--- config.mk ---
export PLATFORM = asap7
export DESIGN_NAME = edp_ar_regs
export DESIGN_NICKNAME = d
export VERILOG_FILES = /design/src/rtl/edp_pkg.sv /design/src/rtl/edp_word_mux.sv /design/src/rtl/edp_ar_regs.sv
export SDC_FILE = /design/constraint.sdc
export NUM_CORES = 1
export LEC_CHECK = 0
export BUFFER_PORTS_ARGS = -buffer_cell BUFx2_ASAP7_75t_R
export CAP_MARGIN = 5
export CORE_ASPECT_RATIO = 0.7
export CORE_MARGIN = 0.5
export CORE_UTILIZATION = 50
export CORNER = BC
export CTS_CLUSTER_SIZE = 40
export DETAILED_ROUTE_END_ITERATION = 8
export PLACE_DENSITY = 0.79
export SYNTH_ARGS = -nofsm -noshare
export SYNTH_HDL_FRONTEND = slang
export SYNTH_SLANG_ARGS = --single-unit
--- constraint.sdc ---
# times in ps, capacitances in fF
create_clock -name clk -period 670 [get_ports clk]
set_clock_uncertainty 10 [all_clocks]
set_input_delay 100.5 -clock clk [delete_from_list [all_inputs] [get_ports clk]]
set_output_delay 100.5 -clock clk [all_outputs]
set_load 0.5 [all_outputs]
--- src/rtl/edp_pkg.sv ---
// Shared types and encodings for the EDP datapath register blocks.
// Words use PDP-10 numbering: bit 0 is the MSB, bit 35 the LSB.
package edp_pkg;

  typedef logic [0:35] word36_t;

  localparam int unsigned WORD_W = 36;

  // Field boundaries (last bit of each left-half field)
  localparam int unsigned AR_F0_LAST = 8;   // AR00to08 load field
  localparam int unsigned AR_C0_LAST = 11;  // AR00to11 clear field
  localparam int unsigned AR_L_LAST  = 17;  // end of left half

  // AR left/right source select
  localparam logic [2:0] AR_SEL_AR      = 3'd0;
  localparam logic [2:0] AR_SEL_CACHE   = 3'd1;
  localparam logic [2:0] AR_SEL_AD      = 3'd2;
  localparam logic [2:0] AR_SEL_EBUS    = 3'd3;
  localparam logic [2:0] AR_SEL_SH      = 3'd4;
  localparam logic [2:0] AR_SEL_AD_X2   = 3'd5;
  localparam logic [2:0] AR_SEL_ADX     = 3'd6;
  localparam logic [2:0] AR_SEL_AD_DIV4 = 3'd7;

  // ARX left/right source select
  localparam logic [2:0] ARX_SEL_ARX      = 3'd0;
  localparam logic [2:0] ARX_SEL_CACHE    = 3'd1;
  localparam logic [2:0] ARX_SEL_AD       = 3'd2;
  localparam logic [2:0] ARX_SEL_MQ       = 3'd3;
  localparam logic [2:0] ARX_SEL_SH       = 3'd4;
  localparam logic [2:0] ARX_SEL_ADX_X2   = 3'd5;
  localparam logic [2:0] ARX_SEL_ADX      = 3'd6;
  localparam logic [2:0] ARX_SEL_ADX_DIV4 = 3'd7;

  // MQ next-value select
  localparam logic [1:0] MQ_SEL_HOLD  = 2'd0;
  localparam logic [1:0] MQ_SEL_MQM   = 2'd1;
  localparam logic [1:0] MQ_SEL_X2    = 2'd2;
  localparam logic [1:0] MQ_SEL_HOLD3 = 2'd3;

  // MQM mux select
  localparam logic [1:0] MQM_SEL_MQ_DIV4 = 2'd0;
  localparam logic [1:0] MQM_SEL_SH      = 2'd1;
  localparam logic [1:0] MQM_SEL_AD_DIV4 = 2'd2;
  localparam logic [1:0] MQM_SEL_ZERO    = 2'd3;

  // Build a mask with ones on bits [first:last] (PDP-10 numbering)
  function automatic word36_t field_mask(input int unsigned first, input int unsigned last);
    word36_t m;
    m = '0;
    for (int unsigned i = 0; i < WORD_W; i++) begin
      if (i >= first && i <= last) m[i] = 1'b1;
    end
    return m;
  endfunction

endpackage

--- src/rtl/edp_word_mux.sv ---
// 8:1 mux of 36-bit words; shared by the AR and ARX source paths.
module edp_word_mux
  import edp_pkg::*;
(
  input  logic [2:0] sel,
  input  word36_t    in0,
  input  word36_t    in1,
  input  word36_t    in2,
  input  word36_t    in3,
  input  word36_t    in4,
  input  word36_t    in5,
  input  word36_t    in6,
  input  word36_t    in7,
  output word36_t    y
);

  // Pure select; no state
  always_comb begin
    y = in0;
    case (sel)
      3'd0: y = in0;
      3'd1: y = in1;
      3'd2: y = in2;
      3'd3: y = in3;
      3'd4: y = in4;
      3'd5: y = in5;
      3'd6: y = in6;
      3'd7: y = in7;
      default: y = in0;
    endcase
  end

endmodule

--- src/rtl/edp_ar_regs.sv ---
// AR / ARX / MQ register bank. Captures datapath sources under CTL
// field strobes; all outputs are direct flop outputs.
module edp_ar_regs
  import edp_pkg::*;
(
  input  logic       clk,
  input  logic       reset,
  input  logic       CTL_AR00to08load,
  input  logic       CTL_AR09to17load,
  input  logic       CTL_ARRload,
  input  logic       CTL_AR00to11clr,
  input  logic       CTL_AR12to17clr,
  input  logic       CTL_ARRclr,
  input  logic [2:0] CTL_ARL_SEL,
  input  logic [2:0] CTL_ARR_SEL,
  input  logic [2:0] CTL_ARXL_SEL,
  input  logic [2:0] CTL_ARXR_SEL,
  input  logic       CTL_ARX_LOAD,
  input  logic [1:0] CTL_MQ_SEL,
  input  logic [1:0] CTL_MQM_SEL,
  input  logic       CTL_MQM_EN,
  input  word36_t    EDP_AD,
  input  word36_t    EDP_ADX,
  input  word36_t    EDP_SH,
  input  word36_t    CACHE_DATA,
  input  word36_t    EBUS_D,
  output word36_t    EDP_AR,
  output word36_t    EDP_ARX,
  output word36_t    EDP_MQ,
  output logic       EDP_AR_ZERO
);

  localparam word36_t MASK_LD0 = field_mask(0, AR_F0_LAST);
  localparam word36_t MASK_LD1 = field_mask(AR_F0_LAST + 1, AR_L_LAST);
  localparam word36_t MASK_CL0 = field_mask(0, AR_C0_LAST);
  localparam word36_t MASK_CL1 = field_mask(AR_C0_LAST + 1, AR_L_LAST);
  localparam word36_t MASK_R   = field_mask(AR_L_LAST + 1, WORD_W - 1);

  word36_t ar_q, arx_q, mq_q;
  logic    ar_zero_q;

  word36_t ad_x2, ad_div4, adx_x2, adx_div4, mq_div4, mq_x2;
  word36_t arl_src, arr_src, arxl_src, arxr_src;
  word36_t ar_src, arx_src;
  word36_t ld_mask, clr_mask;
  word36_t ar_next, arx_next, mq_next;
  word36_t mqm_raw, mqm;

  // Shifted forms over the full word; self references use pre-edge MQ
  always_comb begin
    ad_x2    = {EDP_AD[1:35], EDP_ADX[0]};
    ad_div4  = {EDP_AD[0], EDP_AD[0], EDP_AD[0:33]};
    adx_x2   = {EDP_ADX[1:35], mq_q[0]};
    adx_div4 = {EDP_AD[34:35], EDP_ADX[0:33]};
    mq_div4  = {EDP_ADX[34:35], mq_q[0:33]};
    mq_x2    = {mq_q[1:35], 1'b0};
  end

  edp_word_mux u_arl_mux (
    .sel (CTL_ARL_SEL),
    .in0 (ar_q),    .in1 (CACHE_DATA), .in2 (EDP_AD),  .in3 (EBUS_D),
    .in4 (EDP_SH),  .in5 (ad_x2),      .in6 (EDP_ADX), .in7 (ad_div4),
    .y   (arl_src)
  );

  edp_word_mux u_arr_mux (
    .sel (CTL_ARR_SEL),
    .in0 (ar_q),    .in1 (CACHE_DATA), .in2 (EDP_AD),  .in3 (EBUS_D),
    .in4 (EDP_SH),  .in5 (ad_x2),      .in6 (EDP_ADX), .in7 (ad_div4),
    .y   (arr_src)
  );

  edp_word_mux u_arxl_mux (
    .sel (CTL_ARXL_SEL),
    .in0 (arx_q),   .in1 (CACHE_DATA), .in2 (EDP_AD),  .in3 (mq_q),
    .in4 (EDP_SH),  .in5 (adx_x2),     .in6 (EDP_ADX), .in7 (adx_div4),
    .y   (arxl_src)
  );

  edp_word_mux u_arxr_mux (
    .sel (CTL_ARXR_SEL),
    .in0 (arx_q),   .in1 (CACHE_DATA), .in2 (EDP_AD),  .in3 (mq_q),
    .in4 (EDP_SH),  .in5 (adx_x2),     .in6 (EDP_ADX), .in7 (adx_div4),
    .y   (arxr_src)
  );

  // AR next value: clear beats load per bit, so bits 9-11 clear even while loading
  always_comb begin
    ar_src   = {arl_src[0:17], arr_src[18:35]};
    ld_mask  = ({WORD_W{CTL_AR00to08load}} & MASK_LD0)
             | ({WORD_W{CTL_AR09to17load}} & MASK_LD1)
             | ({WORD_W{CTL_ARRload}}      & MASK_R);
    clr_mask = ({WORD_W{CTL_AR00to11clr}}  & MASK_CL0)
             | ({WORD_W{CTL_AR12to17clr}}  & MASK_CL1)
             | ({WORD_W{CTL_ARRclr}}       & MASK_R);
    ar_next  = ~clr_mask & ((ld_mask & ar_src) | (~ld_mask & ar_q));
  end

  // ARX next value: whole-word load or hold
  always_comb begin
    arx_src  = {arxl_src[0:17], arxr_src[18:35]};
    arx_next = CTL_ARX_LOAD ? arx_src : arx_q;
  end

  // MQM mux gated by its enable, then MQ next-value select
  always_comb begin
    mqm_raw = '0;
    case (CTL_MQM_SEL)
      MQM_SEL_MQ_DIV4: mqm_raw = mq_div4;
      MQM_SEL_SH:      mqm_raw = EDP_SH;
      MQM_SEL_AD_DIV4: mqm_raw = ad_div4;
      MQM_SEL_ZERO:    mqm_raw = '0;
      default:         mqm_raw = '0;
    endcase
    mqm = mqm_raw & {WORD_W{CTL_MQM_EN}};

    mq_next = mq_q;
    case (CTL_MQ_SEL)
      MQ_SEL_HOLD:  mq_next = mq_q;
      MQ_SEL_MQM:   mq_next = mqm;
      MQ_SEL_X2:    mq_next = mq_x2;
      MQ_SEL_HOLD3: mq_next = mq_q;
      default:      mq_next = mq_q;
    endcase
  end

  // Register bank; zero flag tracks the AR value loaded on the same edge
  always_ff @(posedge clk) begin
    if (reset) begin
      ar_q      <= '0;
      arx_q     <= '0;
      mq_q      <= '0;
      ar_zero_q <= 1'b1;
    end else begin
      ar_q      <= ar_next;
      arx_q     <= arx_next;
      mq_q      <= mq_next;
      ar_zero_q <= (ar_next == '0);
    end
  end

  assign EDP_AR      = ar_q;
  assign EDP_ARX     = arx_q;
  assign EDP_MQ      = mq_q;
  assign EDP_AR_ZERO = ar_zero_q;

endmodule
==> impl_metrics.tcl, run 1 <==
set metrics [dict create \
    status "completed" \
    critPathRequiredTime_ps 704 \
    finalCriticalPeriod_ps 420.2 \
    stdcell_area_um2 156.3 \
    cts_max_level 3 \
    cts_tree "done" \
    switching_share 0.3295 \
    final_util 0.5891 \
    grt_pass1_wl_um 7083 \
    grt_pass1_vias 12300 \
    netlist_area_um2 135.8 \
    vias 14740 \
    clk_pin_slew_ps 23 \
    ctsLongestPathBuffers 2 \
    cp-end-kind "flip-flop" \
    fin_crit_sh 0.6272 \
    wirelength_um 5077 \
    p_int_uw 464.7 \
    p_clk_frac 0.251 \
    synth_flop_cell "DFFHQNx1" \
    nets 1580 \
    reg2reg_slack_ps 478 \
    area_delta_synth_final_pct 15.08 \
    path_class "in -> reg" \
    clock_latency_ps 53 \
    rsz0062_at_grt "no" \
    drv_cap 0 \
    yosysWarningCount 1 \
    syn-instance-count 1142 \
    place_area_um2 154.1 \
    drive_above_1_share 0.4052 \
    fin_setup_tns_ps 0 \
    rows 50 \
    dr.pass1.iters 5 \
    start_util 0.5119 \
    n_antenna_cell 0 \
    detail_route.wl_per_cell_um 3.437 \
    worstMarginPinSlew_ps 238.0 \
    seq_power_share 0.388 \
    worstPathMaxFanout 36 \
    critPathLaunchType "input port" \
    ys_types 43 \
    pwr-share-comb 0.361 \
    antenna_left 0 \
    drv_slew 0 \
    vdd_ir_drop_max_mv 1.781 \
    grt_remaining_overflow 0 \
    whs_ps 31.43 \
    cts.repair.resized 0 \
    port_buffers 314 \
    final_common_cell "BUFx2" \
    hold_viol_final 0 \
    mostFrequentLayoutCells "314 x BUFx2, 153 x AO21x1, 133 x INVx1, 109 x DFFHQNx1, 104 x AND2x2" \
    ys_seq_area_frac 0.2340 \
    drt_iter0_markers 665 \
    achievable-frequency_mhz 2380 \
    leakagePower_nw 91.33 \
    relSlewSlack 0.2564 \
    gp_congestion 0.7912 \
    io_pins 315 \
    cts.sinks 109 \
    ys_async_sr_fraction 0 \
    cts_hold_buf 0 \
    p_per_area_mw_per_mm2 4435 \
    cts_setup_buffers 0 \
    synth_fp_nets 1348 \
    fp.coreArea_um2 265.4 \
    cts_buffers 9 \
    die_h_um 14.79 \
    cts-root-buf "BUFx4" \
    p_sw_uw 228.4 \
    grtUsageTotal 0.1911 \
    finalSetupViolCount 0 \
    viasPerCell 9.981 \
    dp_hpwl_um 3926 \
    synth_seq_cells 109 \
    drcViolationCount 0 \
    arrival_ps 454 \
    die_x_um 20.70 \
    synth.avg_cell_area_um2 0.1189 \
    hp-class "reg -> reg" \
    grt_max_degree 52 \
    die_area_um2 306.1 \
]
[layout make-up]
class / count / area (um2)
clock buffers: 13 / 2.143
clock inverters: 1 / 0.07290
fillers: 1524 / 109.0
inverters: 136 / 6.007
multi-input cells: 801 / 90.24
flip-flops and latches: 109 / 31.78
well taps: 100 / 2.916
repair buffers: 317 / 23.15
[state kept, by name, indices dropped and copies added (netlist names)]
name	flops
EDP_ARX	36
EDP_MQ	36
EDP_AR_ZERO	1
EDP_AR	36
[power groups by stage]
stage	Combinational (mW)	Sequential, mW	Clock, mW
final	0.250	0.269	0.174
after global placement	0.242	0.278	0
after global routing	0.254	0.269	0.178
after floorplan	0.169	0.277	0
after detailed placement	0.242	0.278	0
after CTS	0.243	0.268	0.172
[metrics by stage]
| stage | worst slack, ps | cells | total power [mW] |
|---|---|---|---|
| after floorplan | 357.7 | 1142 | 0.4459 |
| final | 249.8 | 1477 | 0.6932 |
| after global placement | 206.3 | 1463 | 0.5198 |
| after global routing | 250.6 | 1477 | 0.7019 |
| after detailed placement | 201.6 | 1463 | 0.5204 |
| after CTS | 262.2 | 1477 | 0.6838 |
[final timing paths]
path         cells past startpoint      startpoint     endpoint
max                              9  CTL_ARR_SEL[1]  EDP_AR_ZERO
min                              1      EDP_ARX[7]   EDP_ARX[7]
max reg2reg                      6      EDP_AR[10]  EDP_AR_ZERO
min reg2reg                      1      EDP_ARX[7]   EDP_ARX[7]
[synth_stat cells (2+ instances only)]
cell,instances,area share
NOR3x1,2,0.0024
OA31x2,5,0.0081
AO211x2,3,0.0052
BUFx6f,6,0.0064
BUFx3,6,0.0039
AOI22x1,38,0.041
AND4x1,2,0.0015
AND5x1,2,0.0017
AOI211x1,2,0.0026
OA211x2,32,0.027
OA21x2,9,0.0068
OAI21x1,7,0.0060
AO32x1,48,0.041
OR3x1,8,0.0052
AO22x1,27,0.026
AO221x1,94,0.10
AND2x2,104,0.067
INVx2,2,0.00086
AOI21x1,34,0.029
OAI22x1,2,0.0021
DFFHQNx1,109,0.23
NOR2x1,65,0.042
BUFx2,80,0.043
AND3x1,51,0.033
AND2x4,4,0.0043
INVx1,133,0.043
NOR2x2,3,0.0032
OA222x2,35,0.045
AO21x1,153,0.099
NAND2x1,27,0.017
AO31x2,2,0.0034
BUFx4,3,0.0023
AO222x2,21,0.027
OR4x1,14,0.011
[worst max-delay path, cell delays in order]
cell and delay (ps):
BUFx2 33, INVx1 49, AO21x1 104, AO221x1 48, OA31x2 20, OR4x1 26, OR5x1 36, NOR3x1 11
AO21x2 15
[per-layer routing]
metal	GRT usage	wire length, um	share of wire
M2	0.4367	1425	0.28
M3	0.3124	1944	0.38
M4	0.1437	1383	0.27
M5	0.05149	293	0.058
M6	0	30	0.0059
M7	0	0	0
[cell families (layout without fill, tap and decap cells)]
group | after synthesis | after routing | share of synthesized area
flip-flops | 109 | 109 | 0.2340
XOR/XNOR | 1 | 1 | 0.001181
buffers and inverters | 232 | 467 | 0.1017
AO/OA/AOI/OAI | 513 | 513 | 0.4712
AND/OR/NAND/NOR | 287 | 287 | 0.1919
(Power assumes the default switching activity.)
==> inputs of run 2 (changes only) <==
==> constraint.sdc (replaced) <==
# times in ps, capacitances in fF
create_clock -name clk -period 400 [get_ports clk]
set_clock_uncertainty 10 [all_clocks]
set_input_delay 60 -clock clk [delete_from_list [all_inputs] [get_ports clk]]
set_output_delay 60 -clock clk [all_outputs]
set_load 0.5 [all_outputs]
==> run 2 against run 1 <==
Sequential power grew 67%. Setup slack worse by 140 ps. Non-clock buffer count up 10. Largest power group unchanged. Critical path depth increased by 1. Critical path type unchanged. Largest cell class unchanged. Clock power rose by 33%. Die area did not move. Cell area is 0.26% higher. Flip-flop and latch count unchanged. Hold slack lost 12 ps. Cell count up 0.81%. Critical endpoint unchanged. First-iteration DRC count increased by 11%.
==> impl_metrics.tcl, run 2 (synthesis gave the netlist of run 1 again) <==
set metrics [dict create \
    cts-root-buf "BUFx4" \
    io_pins 315 \
    min_to "EDP_AR[22]" \
    cts_buffers 9 \
    rr_worst_depth 6 \
    fin_crit_sh 0.7354 \
    p_total_mw 1.099 \
    n_antenna_cell 0 \
    start_util 0.5119 \
    relSlewSlack 0.4344 \
    cts_max_level 3 \
    hold_viol_final 0 \
    rows 50 \
    dp_hpwl_um 3933 \
    mostFrequentLayoutCells "314 x BUFx2, 153 x AO21x1, 133 x INVx1, 109 x DFFHQNx1, 104 x AND2x2" \
    nets 1590 \
    status "completed" \
    clock_latency_ps 53 \
    grt_pass1_vias 12240 \
    clk_pin_slew_ps 25 \
    dpl.cell_count 1473 \
    grt_remaining_overflow 0 \
    hp-class "in -> reg" \
    worstMarginPinSlew_ps 181.0 \
    ctsLongestPathBuffers 2 \
    viasPerCell 9.902 \
    dr.pass1.iters 5 \
    pre_cts_ws_ps 53.42 \
    cts_hold_buf 0 \
    arrival_ps 329 \
    hold_depth 3 \
    detail_route.wl_per_cell_um 3.380 \
    fin_setup_tns_ps 0 \
    drcViolationCount 0 \
    finalCriticalPeriod_ps 294.1 \
    final_common_cell "BUFx2" \
    area_delta_synth_final_pct 15.38 \
    gp_congestion 0.7958 \
    achievable-frequency_mhz 3400 \
    grt_max_degree 50 \
    leakagePower_nw 91.45 \
    reg2reg_from "EDP_AR[10]" \
    die_x_um 20.70 \
    grtUsageTotal 0.1899 \
    fin_ws_ps 105.9 \
    reg2reg_slack_ps 211 \
    final_util 0.5906 \
    p_per_area_mw_per_mm2 7010 \
    drt_iter0_markers 740 \
    min_from "CTL_AR12to17clr" \
    finalSetupViolCount 0 \
    cts_tree "done" \
    cp-end-kind "flip-flop" \
    antenna_left 0 \
    grt_pass1_wl_um 7038 \
    die_area_um2 306.1 \
    die_h_um 14.79 \
    fillers 1492 \
    instances_no_fill 1489 \
    drv_slew 0 \
    cts_setup_buffers 0 \
    path_class "in -> reg" \
    wirelength_um 5033 \
    reg2reg_to "EDP_AR_ZERO" \
    port_buffers 314 \
    drive_above_1_share 0.4104 \
    drv_cap 0 \
    worstPathMaxFanout 24 \
    fp.coreArea_um2 265.4 \
    cts.sinks 109 \
    rsz0062_at_grt "no" \
    critPathRequiredTime_ps 435 \
    vdd_ir_drop_max_mv 2.421 \
    critPathLaunchType "input port" \
    vias 14740 \
    cts.repair.resized 0 \
]
[run 2: cell types whose count changed in the layout (fill, tap and decap cells not counted), sizes merged]
cell / change
BUF: +9
INV: +3
[run 2: where the power goes]
group	switching (mW)	total [mW]	leakage, nW	internal [mW]
logic	0.221	0.417	72.5	0.197
clock network	0.152	0.231	1.22	0.0795
registers	0.0146	0.450	17.8	0.435
[run 2: stage by stage]
step | hold slack [ps] | cell area, um2
5_1_grt | 18.20 | 156.7
3_3_place_gp | 31.16 | 155.1
4_1_cts | 18.33 | 156.7
6_report | 19.22 | 156.7
3_5_place_dp | 30.30 | 155.1
2_1_floorplan | 29.04 | 135.8
[run 2: per-layer routing]
layer	vias to the layer above	GRT usage	wire length [um]
M5	36	0.05149	279
M6	0	0.006092	43
M1	4861	-	-
M3	2241	0.3098	1957
M7	-	0	0
M2	7095	0.4354	1463
M4	511	0.1383	1290
[run 2: critical path, stage by stage]
cell and delay (ps):
BUFx2 34, INVx1 44, BUFx3 34, AND3x1 20, AO222x2 33, NOR3x1 13, OA21x2 19, AND5x1 30
AND4x1 22, AO21x2 16
[run 2: layout make-up]
| cell class | instances | area [um2] | area share |
|---|---|---|---|
| multi-input combinational | 801 | 90.24 | 0.5758 |
| sequential | 109 | 31.78 | 0.2028 |
| timing repair buffer | 327 | 24.14 | 0.1541 |
| inverter | 136 | 6.007 | 0.03833 |
| tap | 100 | 2.916 | 0.01861 |
| clock buffer | 12 | 1.268 | 0.008094 |
| clock inverter | 4 | 0.3645 | 0.002326 |
[run 2: worst max-delay path by stage]
stage | startpoint | to | slack (ps) | depth (start not counted)
detailed placement | CTL_ARR_SEL[2] | EDP_AR_ZERO | 53 | 10
global placement | CTL_ARR_SEL[2] | EDP_AR_ZERO | 56 | 10
floorplan | CTL_ARL_SEL[1] | EDP_AR_ZERO | 128 | 10
CTS | CTL_ARR_SEL[2] | EDP_AR_ZERO | 115 | 10
global route | CTL_ARR_SEL[2] | EDP_AR_ZERO | 103 | 10
finish | CTL_ARR_SEL[2] | EDP_AR_ZERO | 106 | 10
==> inputs of run 3 (changes only) <==
--- a/config.mk
+++ b/config.mk
@@ -9,11 +9,11 @@
 export CAP_MARGIN = 5
 export CORE_ASPECT_RATIO = 0.7
 export CORE_MARGIN = 0.5
-export CORE_UTILIZATION = 50
+export CORE_UTILIZATION = 49
 export CORNER = BC
 export CTS_CLUSTER_SIZE = 40
 export DETAILED_ROUTE_END_ITERATION = 8
-export PLACE_DENSITY = 0.79
+export PLACE_DENSITY = 0.81
 export SYNTH_ARGS = -nofsm -noshare
 export SYNTH_HDL_FRONTEND = slang
 export SYNTH_SLANG_ARGS = --single-unit
==> constraint.sdc (replaced) <==
# times in ps, capacitances in fF
create_clock -name clk -period 240 [get_ports clk]
set_clock_uncertainty 10 [all_clocks]
set_input_delay 36 -clock clk [delete_from_list [all_inputs] [get_ports clk]]
set_output_delay 36 -clock clk [all_outputs]
set_load 0.5 [all_outputs]
==> run 3 against run 2 <==
Cell count grew 6.9%. Total power increased by 74%. Non-clock buffer count rose by 101. Die area rose by 1.9%. Flip-flop and latch count did not move. Setup slack got worse by 94 ps. Critical path type unchanged. Largest power group is now combinational logic. Highest routed layer is now M7.
==> impl_metrics.tcl, run 3 (synthesis gave the netlist of run 1 again) <==
set metrics [dict create \
    die_area_um2 312.0 \
    pre_cts_ws_ps -40.49 \
    finalCriticalPeriod_ps 227.7 \
    p_per_area_mw_per_mm2 11440 \
    viasPerCell 9.541 \
    leakagePower_nw 100.2 \
    hold_viol_final 0 \
    fillers 1479 \
    cp_common_cell "AND2x2" \
    cp-end-kind "flip-flop" \
    grt_max_degree 64 \
    port_buffers 314 \
    hp-class "in -> reg" \
    detail_route.wl_per_cell_um 3.307 \
    cp_slowest_cell "OR4x1" \
    relSlewSlack 0.6688 \
    seqCellArea_um2 31.78 \
    drcViolationCount 0 \
    io_pins 315 \
    status "completed" \
    vdd_ir_drop_max_mv 4.646 \
    path_class "in -> reg" \
    critical_path_buf_inv_count 2 \
    hold_depth 3 \
    cts.sinks 109 \
    dp_hpwl_um 4189 \
    instances_no_fill 1592 \
    cp.depth 10 \
    clk_pin_slew_ps 32 \
    crit_family "simple AND/OR/NAND/NOR gates" \
    wirelength_um 5265 \
    grtUsageTotal 0.1961 \
    drt_iter0_markers 738 \
    rr_worst_depth 6 \
    grt_pass1_vias 13210 \
    grt_remaining_overflow 0 \
    drv_cap 0 \
    fin_crit_sh 0.9489 \
    cts_setup_buffers 0 \
    worstMarginPinSlew_ps 106.0 \
    n_antenna_cell 0 \
    nets 1691 \
    dpl.cell_count 1572 \
    die_h_um 14.93 \
    cts-root-buf "BUFx4" \
    cts_max_level 3 \
    finalSetupViolCount 0 \
    fin_ws_ps 12.26 \
    rows 51 \
    critPathRequiredTime_ps 275 \
    critPathLaunchType "input port" \
    achievable-frequency_mhz 4391 \
    drv_slew 0 \
    area_delta_synth_final_pct 22.90 \
    gp_congestion 0.7882 \
    drive_above_1_share 0.4510 \
    grt_pass1_wl_um 7494 \
    start_util 0.4977 \
    antenna_left 0 \
    slowest_delay_ps 33 \
    ctsLongestPathBuffers 2 \
    cts_tree "done" \
    worstPathMaxFanout 9 \
    die_x_um 20.90 \
    mostFrequentLayoutCells "318 x BUFx2, 153 x AO21x1, 133 x INVx1, 109 x DFFHQNx1, 104 x AND2x2" \
    rsz0062_at_grt "no" \
    arrival_ps 263 \
    multi_input_area_um2 90.29 \
    fp.coreArea_um2 272.9 \
    clock_latency_ps 56 \
    path_cells "BUFx2 > BUFx6f > AND2x2 > AND2x2 > AO32x1 > OR4x1 > NAND2x1 > AND5x1 > AND4x1 > AO21x2" \
    final_common_cell "BUFx2" \
    cts_buffers 9 \
    dr.pass1.iters 7 \
    vias 15190 \
]
run 3: cell types whose count changed in the layout (fill, tap and decap cells not counted), sizes merged:
| cell | change |
|---|---|
| BUF | +98 |
| INV | +2 |
| CKINVDC | +1 |
run 3: area by class of cell:
cell class	count	share of cell area
repair buffers	428	0.2032
well taps	102	0.01782
inverters	136	0.03607
flip-flops and latches	109	0.1904
clock buffers	9	0.005503
clock inverters	7	0.006114
multi-input cells	801	0.5409
run 3: worst reg2reg max path, stage by stage (launching register included):
cell	delay [ps]
DFFHQNx1	48
AOI21x1	10
OA31x2	23
OR4x1	26
OR5x1	30
NOR3x1	11
AO21x2	16
run 3: through the flow:
| stage | cell area [um2] | util | power [mW] | hold slack, ps | TNS [ps] |
|---|---|---|---|---|---|
| detailed placement | 164.7 | 0.6035 | 1.509 | 31.52 | -40.49 |
| global route | 166.9 | 0.6117 | 1.938 | 1.337 | 0 |
| floorplan | 136.1 | - | 1.247 | 29.04 | -1.009 |
| CTS | 166.9 | 0.6114 | 1.887 | 0.3384 | 0 |
| global placement | 164.7 | 0.6035 | 1.506 | 31.73 | -38.21 |
| finish | 166.9 | 0.6117 | 1.909 | 1.608 | 0 |
run 3: report_power, final:
group | internal [mW] | leakage [nW] | switching (mW)
logic | 0.371 | 81.1 | 0.384
registers | 0.726 | 17.8 | 0.0251
clock network | 0.121 | 1.36 | 0.282
total | 1.22 | 100 | 0.691
run 3: what timing repair did:
item	4_1_cts	5_1_grt
resized for setup	0	0
hold buffers	3	1
endpoints found under the hold margin	8	1
run 3: per-layer routing:
layer	wire length (um)	vias to the layer above	GRT usage
M1	-	5063	-
M2	1454	7162	0.4470
M3	2056	2364	0.3246
M4	1370	538	0.1320
M5	331	61	0.06808
M6	52	2	0.003754
M7	1	-	0
run 3: final timing paths:
check	from	endpoint	slack, ps
min reg2reg	EDP_ARX[7]	EDP_ARX[7]	33
max reg2reg	EDP_AR[10]	EDP_AR_ZERO	58
max	CTL_ARL_SEL[2]	EDP_AR_ZERO	12
min	CTL_ARRclr	EDP_AR[12]	2
